The PDK used here is ASAP7 with modified .lib files: the timing, capacitance and power values were changed, while the .lef, .gds and wire RC files are unchanged. All results below are for the modified .lib, and differ from what the original PDK gives.

**config.mk**
```make
export PLATFORM = asap7
export DESIGN_NAME = tt_pad_ctrl_array
export DESIGN_NICKNAME = d
export VERILOG_FILES = /design/src/rtl/tt_pad_pkg.sv /design/src/rtl/tt_pad_ctrl_array_sync.sv /design/src/rtl/tt_pad_ctrl_array.sv
export SDC_FILE = /design/constraint.sdc
export NUM_CORES = 1
export LEC_CHECK = 0
export BC_NLDM_LIB_FILES = /design/modified/asap7sc7p5t_AO_RVT_FF_nldm_211120.lib /design/modified/asap7sc7p5t_INVBUF_RVT_FF_nldm_220122.lib /design/modified/asap7sc7p5t_OA_RVT_FF_nldm_211120.lib /design/modified/asap7sc7p5t_SIMPLE_RVT_FF_nldm_211120.lib /design/modified/asap7sc7p5t_SEQ_RVT_FF_nldm_220123.lib
export BUFFER_PORTS_ARGS = -buffer_cell BUFx2_ASAP7_75t_R
export CELL_PAD_IN_SITES_DETAIL_PLACEMENT = 0
export CELL_PAD_IN_SITES_GLOBAL_PLACEMENT = 2
export CORE_MARGIN = 1
export CORE_UTILIZATION = 25
export CORNER = BC
export DETAILED_ROUTE_END_ITERATION = 16
export PLACE_DENSITY_LB_ADDON = 0.15
export SETUP_SLACK_MARGIN = 10.0
export SLEW_MARGIN = 10
export SYNTH_ARGS = -nofsm -noshare
export SYNTH_HDL_FRONTEND = slang
export SYNTH_SLANG_ARGS = --single-unit
```
**constraint.sdc**
```tcl
# times in ps, capacitances in fF
create_clock -name clk -period 527 [get_ports clk]
set_input_delay 105.4 -clock clk [delete_from_list [all_inputs] [get_ports clk]]
set_output_delay 105.4 -clock clk [all_outputs]
set_load 5 [all_outputs]
```
**src/rtl/tt_pad_pkg.sv**
```systemverilog
// Shared pad configuration layout for the tile pad controller array.
package tt_pad_pkg;

  localparam int CFG_OE = 5;
  localparam int CFG_IE = 4;
  localparam int CFG_SL = 3;
  localparam int CFG_CS = 2;
  localparam int CFG_PD = 1;
  localparam int CFG_PU = 0;
  localparam int CFG_W  = 6;

  typedef struct packed {
    logic oe;
    logic ie;
    logic sl;
    logic cs;
    logic pd;
    logic pu;
  } pad_cfg_t;

  // Input enabled with pull-down, output disabled.
  localparam pad_cfg_t DEFAULT_CFG = 6'b010010;

endpackage

```
**src/rtl/tt_pad_ctrl_array_sync.sv**
```systemverilog
// One inbound pad channel: multi-flop synchroniser followed by a registered
// rising/falling edge detector.
module tt_pad_sync #(
  parameter int SYNC_STAGES = 2
) (
  input  logic clk,
  input  logic rst,
  input  logic raw,
  output logic data,
  output logic rise,
  output logic fall
);

  logic [SYNC_STAGES-1:0] stage;
  logic                   hist;
  logic                   rise_q;
  logic                   fall_q;

  // Edge pulses are registered against a history copy, so they trail data by one cycle.
  always_ff @(posedge clk or posedge rst) begin
    if (rst) begin
      stage  <= '0;
      hist   <= 1'b0;
      rise_q <= 1'b0;
      fall_q <= 1'b0;
    end else begin
      stage  <= {stage[SYNC_STAGES-2:0], raw};
      hist   <= stage[SYNC_STAGES-1];
      rise_q <= stage[SYNC_STAGES-1] & ~hist;
      fall_q <= ~stage[SYNC_STAGES-1] & hist;
    end
  end

  assign data = stage[SYNC_STAGES-1];
  assign rise = rise_q;
  assign fall = fall_q;

endmodule

```
**src/rtl/tt_pad_ctrl_array.sv**
```systemverilog
// N-channel pad controller: serial shadow config with atomic load, registered
// outbound data, synchronised inbound data. Optional macro TT_PAD_LOOPBACK_EN adds lb_en.
module tt_pad_ctrl_array
  import tt_pad_pkg::*;
#(
  parameter int              NUM_CH      = 8,
  parameter int              SYNC_STAGES = 2,
  parameter logic [CFG_W-1:0] RST_CFG    = DEFAULT_CFG
) (
  input  logic              clk,
  input  logic              rst,
  input  logic              cfg_sin,
  input  logic              cfg_shift,
  input  logic              cfg_load,
`ifdef TT_PAD_LOOPBACK_EN
  input  logic              lb_en,
`endif
  output logic              cfg_sout,
  input  logic [NUM_CH-1:0] out_data,
  output logic [NUM_CH-1:0] in_data,
  output logic [NUM_CH-1:0] in_rise,
  output logic [NUM_CH-1:0] in_fall,
  input  logic [NUM_CH-1:0] pad_Y,
  output logic [NUM_CH-1:0] pad_A,
  output logic [NUM_CH-1:0] pad_OE,
  output logic [NUM_CH-1:0] pad_IE,
  output logic [NUM_CH-1:0] pad_SL,
  output logic [NUM_CH-1:0] pad_CS,
  output logic [NUM_CH-1:0] pad_PD,
  output logic [NUM_CH-1:0] pad_PU
);

  localparam int            W       = CFG_W * NUM_CH;
  localparam logic [W-1:0]  RST_ALL = {NUM_CH{RST_CFG}};

  logic [W-1:0]      shadow;
  logic [W-1:0]      active;
  logic [NUM_CH-1:0] a_q;
  logic [NUM_CH-1:0] src;
  logic [NUM_CH-1:0] raw;

  // A load in the same cycle as a shift captures the pre-shift shadow.
  always_ff @(posedge clk or posedge rst) begin
    if (rst) begin
      shadow <= RST_ALL;
      active <= RST_ALL;
    end else begin
      if (cfg_load)  active <= shadow;
      if (cfg_shift) shadow <= {shadow[W-2:0], cfg_sin};
    end
  end

  assign cfg_sout = shadow[W-1];

  always_ff @(posedge clk or posedge rst) begin
    if (rst) a_q <= '0;
    else     a_q <= out_data & pad_OE;
  end

  // Gating with the live OE keeps A low in the very cycle OE is cleared.
  assign pad_A = a_q & pad_OE;

`ifdef TT_PAD_LOOPBACK_EN
  assign src = lb_en ? pad_A : pad_Y;
`else
  assign src = pad_Y;
`endif
  assign raw = src & pad_IE;

  for (genvar k = 0; k < NUM_CH; k++) begin : g_ch
    pad_cfg_t cfg;
    assign cfg       = active[CFG_W*k +: CFG_W];
    assign pad_OE[k] = cfg.oe;
    assign pad_IE[k] = cfg.ie;
    assign pad_SL[k] = cfg.sl;
    assign pad_CS[k] = cfg.cs;
    assign pad_PD[k] = cfg.pd;
    assign pad_PU[k] = cfg.pu;

    tt_pad_sync #(.SYNC_STAGES(SYNC_STAGES)) u_sync (
      .clk  (clk),
      .rst  (rst),
      .raw  (raw[k]),
      .data (in_data[k]),
      .rise (in_rise[k]),
      .fall (in_fall[k])
    );
  end

endmodule

```
**asap7_excerpts/config.mk**
```make
# Excerpt of asap7/config.mk
# A value set with ?= is a default, which the design's own settings replace.
export DONT_USE_CELLS          = *x1p*_ASAP7* *xp*_ASAP7*
export DONT_USE_CELLS          += SDF* ICG*
export IO_PLACER_H             ?= M4
export IO_PLACER_V             ?= M5
export MIN_ROUTING_LAYER       ?= M2
export MIN_CLK_ROUTING_LAYER   ?= M4
export MAX_ROUTING_LAYER       ?= M7
```
**asap7_excerpts/tech.lef**
```lef
# Excerpt of asap7/lef/asap7_tech_1x_201209.lef
LAYER M1
  TYPE ROUTING ;
  DIRECTION VERTICAL ;
  PITCH 0.036 ;
  WIDTH 0.018 ;
END M1
LAYER M2
  TYPE ROUTING ;
  DIRECTION HORIZONTAL ;
  WIDTH 0.018 ;
  PITCH 0.045 0.036 ;
END M2
LAYER M3
  TYPE ROUTING ;
  DIRECTION VERTICAL ;
  PITCH 0.036 ;
  WIDTH 0.018 ;
END M3
LAYER M4
  TYPE ROUTING ;
  DIRECTION HORIZONTAL ;
  PITCH 0.048 ;
  WIDTH 0.024 ;
END M4
LAYER M5
  TYPE ROUTING ;
  DIRECTION VERTICAL ;
  PITCH 0.048 ;
  WIDTH 0.024 ;
END M5
LAYER M6
  TYPE ROUTING ;
  DIRECTION HORIZONTAL ;
  PITCH 0.064 ;
  WIDTH 0.032 ;
END M6
LAYER M7
  TYPE ROUTING ;
  DIRECTION VERTICAL ;
  PITCH 0.064 ;
  WIDTH 0.032 ;
  TYPE ROUTING ;
  DIRECTION VERTICAL ;
END M7
# Excerpt of asap7/lef/asap7sc7p5t_28_R_1x_220121a.lef
SITE asap7sc7p5t
  CLASS CORE ;
  SIZE 0.054 BY 0.270 ;
END asap7sc7p5t
```
**asap7_excerpts/setRC.tcl**
```tcl
# Excerpt of asap7/setRC.tcl
# Resistance in kohm and capacitance in fF, per um of wire. Final timing uses extracted values instead.
set_layer_rc -layer M2 -resistance 4.62311E-02 -capacitance 1.84542E-01
set_layer_rc -layer M3 -resistance 3.63251E-02 -capacitance 1.53955E-01
set_layer_rc -layer M4 -resistance 2.03083E-02 -capacitance 1.89434E-01
set_layer_rc -layer M5 -resistance 1.93005E-02 -capacitance 1.71593E-01
set_layer_rc -layer M6 -resistance 1.18619E-02 -capacitance 1.76146E-01
set_layer_rc -layer M7 -resistance 1.25311E-02 -capacitance 1.47030E-01
set_wire_rc -signal -resistance 3.23151E-02 -capacitance 1.73323E-01
set_wire_rc -clock -resistance 5.13971E-02 -capacitance 1.44549E-01
```
**asap7_excerpts/modified/cells.lib**
```liberty
/* modified .lib (not the original values) */
/* Excerpt of the modified library that the flow read. Cells: for some kinds of gate, the type with
   the most total area after synthesis (run 1). It also covers part of the worst setup path after
   synthesis (run 1). Some of that path's arcs have their delay table, with only the index points
   near the path's slews and loads. Of an arc's conditions, only those that set its delay on the
   path are kept. The other tables are samples, cut to their first index points. Units and nominal
   conditions, the same in each file, are given once. Everything else is left out. */
/* /design/modified/asap7sc7p5t_INVBUF_RVT_FF_nldm_220122.lib (modified) */
library (asap7sc7p5t_INVBUF_RVT_FF_nldm_211120) {
  delay_model : table_lookup;
  capacitive_load_unit (1,ff);
  leakage_power_unit : "1pW";
  time_unit : "1ps";
  voltage_unit : "1V";
  input_threshold_pct_fall : 50;
  input_threshold_pct_rise : 50;
  nom_voltage : 0.77;
  output_threshold_pct_fall : 50;
  output_threshold_pct_rise : 50;
  slew_lower_threshold_pct_fall : 10;
  slew_lower_threshold_pct_rise : 10;
  slew_upper_threshold_pct_fall : 90;
  slew_upper_threshold_pct_rise : 90;
  lu_table_template (delay_template_7x7_x1) {
    variable_1 : input_net_transition;
    variable_2 : total_output_net_capacitance;
  }
  cell (BUFx2_ASAP7_75t_R) {
    area : 0.0729;
    leakage_power () {
      value : 50.4476;
    }
    pin (Y) {
      direction : output;
      function : "A";
      max_capacitance : 92.16;
      timing () {
        related_pin : "A";
        timing_sense : positive_unate;
        timing_type : combinational;
        cell_fall (delay_template_7x7_x1) {
          index_1 ("5, 10, 20");
          index_2 ("5.76, 11.52");
          values ( \
            "16.3136, 22.1449", \
            "17.6663, 23.4958", \
            "20.3014, 26.0954" \
          );
        }
      }
    }
    pin (A) {
      direction : input;
      capacitance : 0.657828;
      rise_capacitance : 0.657828;
      fall_capacitance : 0.657445;
    }
  }
  cell (BUFx6f_ASAP7_75t_R) {
    area : 0.1458;
    pin (Y) {
      direction : output;
      function : "A";
      max_capacitance : 184.32;
      timing () {
        related_pin : "A";
        timing_sense : positive_unate;
        timing_type : combinational;
        cell_fall (delay_template_7x7_x1) {
          index_1 ("5, 10");
          index_2 ("2.88, 5.76");
          values ( \
            "9.79616, 11.1661", \
            "11.2267, 12.5866" \
          );
        }
      }
    }
    pin (A) {
      direction : input;
      capacitance : 1.5198;
      rise_capacitance : 1.5198;
      fall_capacitance : 1.51577;
    }
  }
  cell (INVx1_ASAP7_75t_R) {
    area : 0.04374;
    leakage_power () {
      value : 20.5482;
    }
    pin (Y) {
      direction : output;
      function : "!A";
      max_capacitance : 46.08;
      timing () {
        related_pin : "A";
        timing_sense : negative_unate;
        timing_type : combinational;
        cell_rise (delay_template_7x7_x1) {
          index_1 ("5, 10, 20");
          index_2 ("0.72, 1.44");
          values ( \
            "5.97175, 8.24243", \
            "7.67116, 10.176", \
            "10.0762, 13.4033" \
          );
        }
      }
    }
    pin (A) {
      direction : input;
      capacitance : 0.656367;
      rise_capacitance : 0.656331;
      fall_capacitance : 0.656367;
    }
  }
}
/* /design/modified/asap7sc7p5t_OA_RVT_FF_nldm_211120.lib (modified) */
library (asap7sc7p5t_OA_RVT_FF_nldm_211120) {
  lu_table_template (delay_template_7x7_x1) {
    variable_1 : input_net_transition;
    variable_2 : total_output_net_capacitance;
  }
  power_lut_template (power_template_7x7_x1) {
    variable_1 : input_transition_time;
    variable_2 : total_output_net_capacitance;
  }
  cell (OA21x2_ASAP7_75t_R) {
    area : 0.10206;
    leakage_power () {
      value : 65.1162;
    }
    pin (Y) {
      direction : output;
      function : "(A1 * B) + (A2 * B)";
      max_capacitance : 92.16;
      timing () {
        related_pin : "B";
        timing_sense : positive_unate;
        timing_type : combinational;
        when : "(A1 * !A2)";
        cell_rise (delay_template_7x7_x1) {
          index_1 ("10, 20, 40");
          index_2 ("1.44, 2.88");
          values ( \
            "17.6529, 20.2786", \
            "19.4995, 22.1216", \
            "22.3644, 25.0549" \
          );
        }
      }
      internal_power () {
        related_pin : "B";
        when : "(!A1 * A2)";
        rise_power (power_template_7x7_x1) {
          index_1 ("5, 10");
          index_2 ("1.44, 2.88, 5.76");
          values ( \
            "0.283008, 0.296105, 0.3107", \
            "0.275318, 0.287546, 0.302916" \
          );
        }
      }
    }
    pin (A1) {
      direction : input;
      capacitance : 0.717294;
      rise_capacitance : 0.707739;
      fall_capacitance : 0.717294;
    }
    pin (A2) {
      direction : input;
      capacitance : 0.752248;
      rise_capacitance : 0.752248;
      fall_capacitance : 0.752168;
    }
    pin (B) {
      direction : input;
      capacitance : 0.738132;
      rise_capacitance : 0.738132;
      fall_capacitance : 0.729932;
    }
  }
}
/* /design/modified/asap7sc7p5t_SIMPLE_RVT_FF_nldm_211120.lib (modified) */
library (asap7sc7p5t_SIMPLE_RVT_FF_nldm_250407) {
  lu_table_template (delay_template_7x7) {
    variable_1 : input_net_transition;
    variable_2 : total_output_net_capacitance;
  }
  power_lut_template (power_template_7x7) {
    variable_1 : input_transition_time;
    variable_2 : total_output_net_capacitance;
  }
  cell (AND2x2_ASAP7_75t_R) {
    area : 0.08748;
    cell_leakage_power : 81.3367;
    leakage_power () {
      value : 81.3367;
    }
    pin (Y) {
      direction : output;
      function : "(A * B)";
      max_capacitance : 92.16;
      timing () {
        related_pin : "A";
        timing_sense : positive_unate;
        timing_type : combinational;
        cell_rise (delay_template_7x7) {
          index_1 ("5, 10, 20");
          index_2 ("1.44, 2.88");
          values ( \
            "17.0054, 19.9172", \
            "18.1404, 21.0495", \
            "20.1661, 23.0906" \
          );
        }
      }
    }
    pin (A) {
      direction : input;
      capacitance : 0.593803;
      rise_capacitance : 0.593803;
      fall_capacitance : 0.581948;
    }
    pin (B) {
      direction : input;
      capacitance : 0.605862;
      rise_capacitance : 0.604946;
      fall_capacitance : 0.605862;
    }
  }
  cell (NAND2x1_ASAP7_75t_R) {
    area : 0.08748;
    cell_leakage_power : 42.3532;
    leakage_power () {
      value : 42.3532;
    }
    pin (Y) {
      direction : output;
      function : "(!A) + (!B)";
      max_capacitance : 46.08;
      timing () {
        related_pin : "B";
        timing_sense : negative_unate;
        timing_type : combinational;
        cell_rise (delay_template_7x7) {
          index_1 ("10, 20, 40");
          index_2 ("0.72, 1.44, 2.88");
          values ( \
            "5.77486, 7.33813, 10.2787", \
            "7.43419, 9.5016, 12.776", \
            "9.86398, 12.5726, 16.8712" \
          );
        }
      }
      internal_power () {
        related_pin : "B";
        rise_power (power_template_7x7) {
          index_1 ("5, 10");
          index_2 ("0.72, 1.44, 2.88");
          values ( \
            "0.3082, 0.336963, 0.36328", \
            "0.281097, 0.306051, 0.335077" \
          );
        }
      }
    }
    pin (A) {
      direction : input;
      capacitance : 0.971082;
      rise_capacitance : 0.971082;
      fall_capacitance : 0.940779;
    }
    pin (B) {
      direction : input;
      capacitance : 0.972495;
      rise_capacitance : 0.971046;
      fall_capacitance : 0.972495;
    }
  }
  cell (NOR2x1_ASAP7_75t_R) {
    area : 0.08748;
    cell_leakage_power : 42.6618;
    leakage_power () {
      value : 42.6618;
    }
    pin (Y) {
      direction : output;
      function : "(!A * !B)";
      max_capacitance : 46.08;
      timing () {
        related_pin : "A";
        timing_sense : negative_unate;
        timing_type : combinational;
        cell_rise (delay_template_7x7) {
          index_1 ("5, 10, 20");
          index_2 ("0.72, 1.44, 2.88");
          values ( \
            "4.87375, 6.23068, 8.88466", \
            "5.74918, 7.14942, 9.81667", \
            "6.87701, 8.54648, 11.5102" \
          );
        }
      }
    }
    pin (A) {
      direction : input;
      capacitance : 1.10033;
      rise_capacitance : 1.06328;
      fall_capacitance : 1.10033;
    }
    pin (B) {
      direction : input;
      capacitance : 1.11523;
      rise_capacitance : 1.11523;
      fall_capacitance : 1.11325;
    }
  }
  cell (TIEHIx1_ASAP7_75t_R) {
    area : 0.04374;
    cell_leakage_power : 0.579447;
    leakage_power () {
      value : 0.579447;
    }
    pin (H) {
      direction : output;
      function : "1";
    }
  }
}
/* /design/modified/asap7sc7p5t_SEQ_RVT_FF_nldm_220123.lib (modified) */
library (asap7sc7p5t_SEQ_RVT_FF_nldm_220123) {
  lu_table_template (delay_template_7x7) {
    variable_1 : input_net_transition;
    variable_2 : total_output_net_capacitance;
  }
  power_lut_template (passive_power_template_7x1) {
    variable_1 : input_transition_time;
  }
  cell (DFFASRHQNx1_ASAP7_75t_R) {
    area : 0.37908;
    leakage_power () {
      value : 104.869;
    }
    pin (QN) {
      direction : output;
      function : "IQN";
      max_capacitance : 46.08;
      timing () {
        related_pin : "CLK";
        timing_sense : non_unate;
        timing_type : rising_edge;
        cell_rise (delay_template_7x7) {
          index_1 ("5, 10, 20");
          index_2 ("0.72, 1.44");
          values ( \
            "33.2495, 36.4282", \
            "34.6131, 37.8009", \
            "37.0501, 40.2383" \
          );
        }
      }
    }
    pin (CLK) {
      direction : input;
      capacitance : 0.432711;
      rise_capacitance : 0.432711;
      fall_capacitance : 0.432544;
      internal_power () {
        when : "(!D * !RESETN * !SETN * !QN)";
        rise_power (passive_power_template_7x1) {
          index_1 ("5, 10, 20");
          values ( \
            "0.317775, 0.313177, 0.308723" \
          );
        }
      }
    }
    pin (D) {
      direction : input;
      capacitance : 0.536149;
      rise_capacitance : 0.536149;
      fall_capacitance : 0.533639;
    }
    pin (RESETN) {
      direction : input;
      capacitance : 0.690502;
      rise_capacitance : 0.690502;
      fall_capacitance : 0.688261;
    }
    pin (SETN) {
      direction : input;
      capacitance : 1.00144;
      rise_capacitance : 0.999415;
      fall_capacitance : 1.00144;
    }
    ff (IQN,IQNN) {
      clear : "!SETN";
      clocked_on : "CLK";
      next_state : "!D";
      preset : "!RESETN";
    }
  }
}
```
The following results are with the modified .lib, not the original.
== Use of the excerpt's cells after synthesis (run 1) ==
{| class="wikitable"
|+ Cells by type
! cell type !! number !! total area (um2)
|-
| DFFASRHQNx1 || 144 || 54.588
|-
| OA21x2 || 96 || 9.798
|-
| NAND2x1 || 96 || 8.398
|-
| INVx1 || 105 || 4.593
|-
| AND2x2 || 24 || 2.100
|-
| BUFx2 || 28 || 2.041
|-
| NOR2x1 || 16 || 1.400
|-
| BUFx6f || 7 || 1.021
|-
| TIEHIx1 || 1 || 0.044
|-
| other types (4) || 11 || 1.327
|-
| total || 528 || 85.308
|}

== Slew, load and delay along the worst setup path after synthesis (run 1) ==
No wires, ideal clock.

* Path type: input to register
* Input arrival: 105.4 ps

{| class="wikitable"
|+ Arcs
! cell type !! timing arc !! edge in and out !! input slew (ps) !! output load (fF) !! arc delay (ps) !! arrival at the output (ps)
|-
| BUFx6f || A to Y || fall to fall || 0.0 || 5.20 || 9.5 || 114.9
|-
| BUFx2 || A to Y || fall to fall || 6.5 || 9.72 || 20.7 || 135.6
|-
| NAND2x1 || B to Y || fall to rise || 22.5 || 0.74 || 7.8 || 143.4
|-
| OA21x2 || B to Y || rise to rise || 10.2 || 0.54 || 16.0 || 159.5
|}

* Arrival time: 159.5 ps
* Required time: 513.7 ps
* Slack: 354.3 ps

The following results are with the modified .lib, not the original.
==> summary.md, run 1 <==
| Metric | Value |
|---|---|
| Outcome | `completed` |
| CTS resizes | `0` |
| Post-CTS Setup Bufs | `0` |
| Clock Latency Late Sink | `55 ps` |
| Iter 0 DRT Violations | `91` |
| Synth Register Bits | `144` |
| Setup Skew | `5.06 ps` |
| Final Power | `1.11 mW` |
| Die W | `20.5 um` |
| Share of the synthesized area in the top cell type | `0.640` |
| TritonCTS clock tree | `built` |
| Fmax | `3390 MHz` |
| WP data required | `564 ps` |
| Setup Viol. Count Final | `0` |
| Drt drc | `0` |
| Tcrit/Tclk final | `0.559` |
| GPL Wtd Cong | `approximately 0.51` |
| Hold Fails Final Rpt | `0` |
| Row count | `68` |
| Worst Path Max Fanout | `49` |
| Total gr overflow | `0` |
| Min cycle time layout | `295 ps` |
| Port buffer count | `101` |
| Hold_buf cts | `0` |
| Final WL | `1.45 mm` |
| Seq/Total Area, Yosys | `0.640` |
| Crit. End Element | `flip-flop` |
| Share of post-route cells with drive strength above 1 | `0.335` |
| Via count | `4805` |
| Cell Area, Synth | `about 85 sq um` |
| TritonCTS Buffers | `17` |
| Nets | `770` |
| Synthesized area per cell | `0.162 sq um` |
| Setup TNS | `0 ps` |
| Worst Path Arrival | `331 ps` |
| Clock root cell | `BUFx4` |
| Post-Syn Instances | `roughly 530` |
| Hold Path Class | `reg -> reg` |
| CTS max path bufs | `2` |
| CTS clk-pin slew, worst paths | `10 ps` |
| Commonest non-fill, non-tap cells in the layout | `DFFASRHQNx1 (144), TIEHIx1 (144), INVx1 (106)` |
| I/O pin total | `102` |
| Pin count of the biggest net entering global routing | `84` |
| Pins Over Slew Limit | `0` |
| HPWL after detailed placement | `982 um` |
| Global-route wire length before repair | `roughly 2.3 mm` |
| Core area | `~340 sq um` |
| Initial core utilization | `0.252` |
| Cell accounting for the most synthesized area | `DFFASRHQNx1` |
| Max cap viols | `0` |
| P_leak | `29.0 nW` |
| ANT nets after route | `0` |
| Critical path class | `in -> reg` |
| RSZ-0062 raised after global routing | `false` |
| H-tree levels | `4` |
| Router iterations before antenna repair | `2` |
| Syn-to-layout area delta | `21.0%` |
| Full die area | `about 420 sq um` |
| Unique masters post-synth | `13` |
| Antenna cell count | `0` |
| Total Routing Usage GR | `0.0442` |
| Ranking of synthesized cells by area | `DFFASRHQNx1 (64%), OA21x2 (11%), NAND2x1 (9.8%)` |
| Yosys warns | `1` |
| Routed WL per cell | `1.62 um` |
| Worst slew pin tran | `225 ps` |
| Startpoint types | `primary input` |
| Max_slew headroom | `0.298` |
| Peak VDD IR | `around 2400 uV` |
| Drt via density | `5.36` |
| Clock sinks | `~140` |
| Pwr Density | `10800 nW/um^2` |
| Height of the die | `20.5 um` |
| Vias in the first global route | `4664` |
[layout make-up]
type / instances / area [sq um]
fillers: 1659 / 235
inverters: 106 / 4.69
clock inverters: 14 / 0.904
multi-input cells: 232 / 21.7
repair buffers: 104 / 7.74
clock buffers: 17 / 3.37
well taps: 136 / 3.97
flip-flops and latches: 144 / 54.6
tie cells: 144 / 6.30
[per-stage QoR]
| step | instance area [sq um] | hold WS [ps] | std cells | setup slack, ps | util |
|---|---|---|---|---|---|
| final | 103 | 24.5 | 897 | 232 | 0.305 |
| after global routing | 103 | 26.6 | 897 | 224 | 0.305 |
| after CTS | 103 | 26.4 | 897 | 255 | 0.305 |
| after detailed placement | 99.0 | 29.0 | 866 | 201 | 0.293 |
| after global placement | 99.0 | 28.9 | 866 | 203 | 0.293 |
| after floorplan | 91.6 | 28.7 | 671 | 20.0 | - |
[worst max-delay path, stage by stage]
cell and delay (ps):
BUFx2 55, INVx3 80, NAND2x1 24, OA21x2 19
[Yosys cell counts]
cell	count
NAND2x1	96
AND2x2	24
INVx1	105
INVx3	1
BUFx4f	1
TIEHIx1	1
OA21x2	96
BUFx3	7
BUFx6f	7
DFFASRHQNx1	144
NOR2x1	16
BUFx12f	2
BUFx2	28
[power breakdown]
part           switching [mW]  internal [mW]  leakage [nW]
registers              0.0359          0.423          9.72
logic                   0.148          0.121          17.1
clock network           0.154          0.232          2.21
total                   0.338          0.776          29.0
[flip-flops by register name (all words and copies together) (netlist names)]
signal             flops
a_q                    8
g_ch.u_sync.rise       8
active                48
g_ch.u_sync.stage     16
g_ch.u_sync.hist       8
g_ch.u_sync.fall       8
shadow                48
[metal layers]
metal | global-route usage | wire length, um | vias to the layer above | part of all wire
M1 | - | - | 1836 | -
M2 | 0.100 | 616 | 2731 | 0.42
M3 | 0.0825 | 673 | 170 | 0.46
M4 | 0.0193 | 100 | 68 | 0.069
M5 | 0.0168 | 60 | 0 | 0.041
M6 | 0 | 0 | 0 | 0
M7 | 0 | 0 | - | 0
[cell families (layout without fill, tap and decap cells)]
| family | Yosys count | after routing | synth area share |
|---|---|---|---|
| AO/OA/AOI/OAI | 96 | 96 | 0.115 |
| buffers and inverters | 151 | 241 | 0.105 |
| flip-flops | 144 | 144 | 0.640 |
| other | 1 | 144 | 0.000513 |
| AND/OR/NAND/NOR | 136 | 136 | 0.139 |
[worst paths after layout]
| check | startpoint | end | slack, ps | cells past startpoint |
|---|---|---|---|---|
| hold reg to reg | g_ch[1].u_sync.stage[0]$_DFF_PP0_ | g_ch[1].u_sync.stage[1]$_DFF_PP0_ | 24 | 1 |
| max in group asynchronous | rst | active[16]$_DFFE_PP1P_ | 307 | 3 |
| setup / recovery | cfg_shift | shadow[38]$_DFFE_PP0P_ | 232 | 4 |
| min in group asynchronous | rst | a_q[7]$_DFF_PP0_ | 93 | 2 |
| hold / removal | g_ch[1].u_sync.stage[0]$_DFF_PP0_ | g_ch[1].u_sync.stage[1]$_DFF_PP0_ | 24 | 1 |
| setup reg to reg | shadow[7]$_DFFE_PP1P_ | shadow[8]$_DFFE_PP0P_ | 436 | 2 |
Power figures use the tool's default switching activity.
==> run 2: changes to the inputs <==
Clock period 527 ps to 280 ps, I/O delays scaled along.
The following results are with the modified .lib, not the original.
==> summary.md, run 2 (same netlist as run 1, synthesis figures left out) <==
| Metric | Value |
|---|---|
| M2 Routed Length | `638 um` |
| P_leak | `29.5 nW` |
| Via count | `4807` |
| Net Switching | `~0.63 mW` |
| WP data required | `about 220 ps` |
| Clock sinks | `between 100 and 150` |
| Pin count of the biggest net entering global routing | `49` |
| Internal Power | `between 1 and 1.5 mW` |
| Total gr overflow | `0` |
| Peak VDD IR | `4210 uV` |
| Outcome | `completed` |
| Critical path class | `reg -> out` |
| Syn-to-layout area delta | `22.1%` |
| Clock Latency Late Sink | `54 ps` |
| Hold wc startpoint | `out_data[3]` |
| Routed WL per cell | `1.63 um` |
| Core area | `338 sq um` |
| Commonest non-fill, non-tap cells in the layout | `DFFASRHQNx1 (144), TIEHIx1 (144), INVx1 (104)` |
| Setup Skew | `between 3 and 4 ps` |
| Dpl cell area | `99.9 sq um` |
| Share of post-route cells with drive strength above 1 | `0.344` |
| Initial core utilization | `0.252` |
| Pins Over Slew Limit | `0` |
| Crit. End Element | `output port` |
| TritonCTS Buffers | `17` |
| Drt drc | `0` |
| Crit-path cells | `INVx1 -> BUFx2` |
| CTS clk-pin slew, worst paths | `about 11 ps` |
| Fmax | `approximately 5300 MHz` |
| Sequential fraction of design power | `0.407` |
| Router iterations before antenna repair | `4` |
| Max cap viols | `0` |
| Final Power | `roughly 2.1 mW` |
| Startpoint types | `flip-flop` |
| # fillers | `1627` |
| GPL Wtd Cong | `about 0.50` |
| Worst hold margin | `14.0 ps` |
| Max_slew headroom | `0.596` |
| RSZ-0062 raised after global routing | `false` |
| Worst Setup SP | `active[41]$_DFFE_PP0P_` |
| Total Routing Usage GR | `0.0456` |
| Full die area | `419 sq um` |
| ANT nets after route | `0` |
| H-tree levels | `4` |
| HPWL after detailed placement | `between 1 and 1.5 mm` |
| Iter 0 DRT Violations | `91` |
| Worst path max stage delay | `between 40 and 50 ps` |
| M3 wire length | `just under 700 um` |
| Row count | `68` |
| Clock root cell | `BUFx4` |
| Setup Viol. Count Final | `0` |
| Sw frac | `0.299` |
| Worst slew pin tran | `around 130 ps` |
| Tcrit/Tclk final | `0.668` |
| Height of the die | `20.5 um` |
| Post-CTS Setup Bufs | `0` |
| Hold_buf cts | `0` |
| Crit-path slowest cell | `DFFASRHQNx1` |
| Nets | `~780` |
| M4 routed WL | `94 um` |
| Pwr Density | `20400 nW/um^2` |
| Min cycle time layout | `187 ps` |
| Combinational fraction of design power | `0.241` |
| Hold Fails Final Rpt | `0` |
| Worst Path Max Fanout | `3` |
| Vias in the first global route | `4684` |
| TritonCTS clock tree | `built` |
| Setup TNS | `0 ps` |
| Largest registers | `active (48), shadow (48), g_ch.u_sync.stage (16)` |
| Port buffer count | `101` |
| CTS max path bufs | `2` |
| I/O pin total | `102` |
| Critical register-to-register path startpoint | `active[41]$_DFFE_PP0P_` |
| Utilization after layout | `0.308` |
| Die W | `20.5 um` |
| Hold Path Class | `in -> reg` |
| CTS resizes | `0` |
| Global-route wire length before repair | `2.40 mm` |
| Design Area, Final | `roughly 100 sq um` |
| Worst Path Arrival | `131 ps` |
| Antenna cell count | `0` |
| Clock power share | `0.352` |
| Final WL | `1.48 mm` |
| Drt via density | `about 5.3` |
==> run 2: cell types whose count changed in the layout (fill, tap and decap cells not counted), sizes merged <==
cell  delta
INV      -4
BUF     +11
==> run 2: area by class of cell <==
type | count | area (sq um) | area share
clock buffer | 19 | 3.60 | 0.0346
multi-input combinational | 232 | 21.7 | 0.208
timing repair buffer | 113 | 8.65 | 0.0830
inverter | 106 | 4.69 | 0.0451
tap | 136 | 3.97 | 0.0381
clock inverter | 10 | 0.714 | 0.00686
tie | 144 | 6.30 | 0.0604
sequential | 144 | 54.6 | 0.524
==> run 2: worst paths after layout <==
kind / slack, ps / depth (start not counted) / endpoint
hold reg to reg: 26 / 1 / g_ch[5].u_sync.stage[1]$_DFF_PP0_
setup / recovery: 93 / 2 / pad_OE[6]
hold / removal: 14 / 2 / a_q[3]$_DFF_PP0_
setup reg to reg: 191 / 2 / active[41]$_DFFE_PP0P_
max in group asynchronous: 177 / 3 / active[37]$_DFFE_PP1P_
min in group asynchronous: 18 / 2 / a_q[7]$_DFF_PP0_
==> run 2: per-layer routing <==
metal | GRT usage | vias to the layer above | part of all wire
M2 | 0.104 | 2713 | 0.43
M4 | 0.0185 | 68 | 0.064
M7 | 0 | - | 0
M5 | 0.0162 | 0 | 0.040
M3 | 0.0867 | 174 | 0.46
M6 | 0 | 0 | 0
M1 | - | 1852 | -
==> run 2: worst max-delay path: cells and delay by family (launching register included) <==
family / cells / cell delay (ps)
flops: 1 / 40
buf+inv: 2 / 37
==> run 2: metrics by stage <==
stage	setup slack [ps]	std cells
4_1_cts	88.1	904
5_1_grt	85.4	904
3_3_place_gp	107	875
2_1_floorplan	20.4	671
3_5_place_dp	106	875
6_report	92.9	904
==> run 2: power groups by stage <==
stage                     Combinational [mW]  Sequential, mW  Clock (mW)
after CTS                              0.519           0.865       0.764
after global routing                   0.538           0.870       0.791
after floorplan                        0.419           0.872           0
after detailed placement               0.518           0.877           0
final                                  0.512           0.863       0.746
after global placement                 0.515           0.877           0
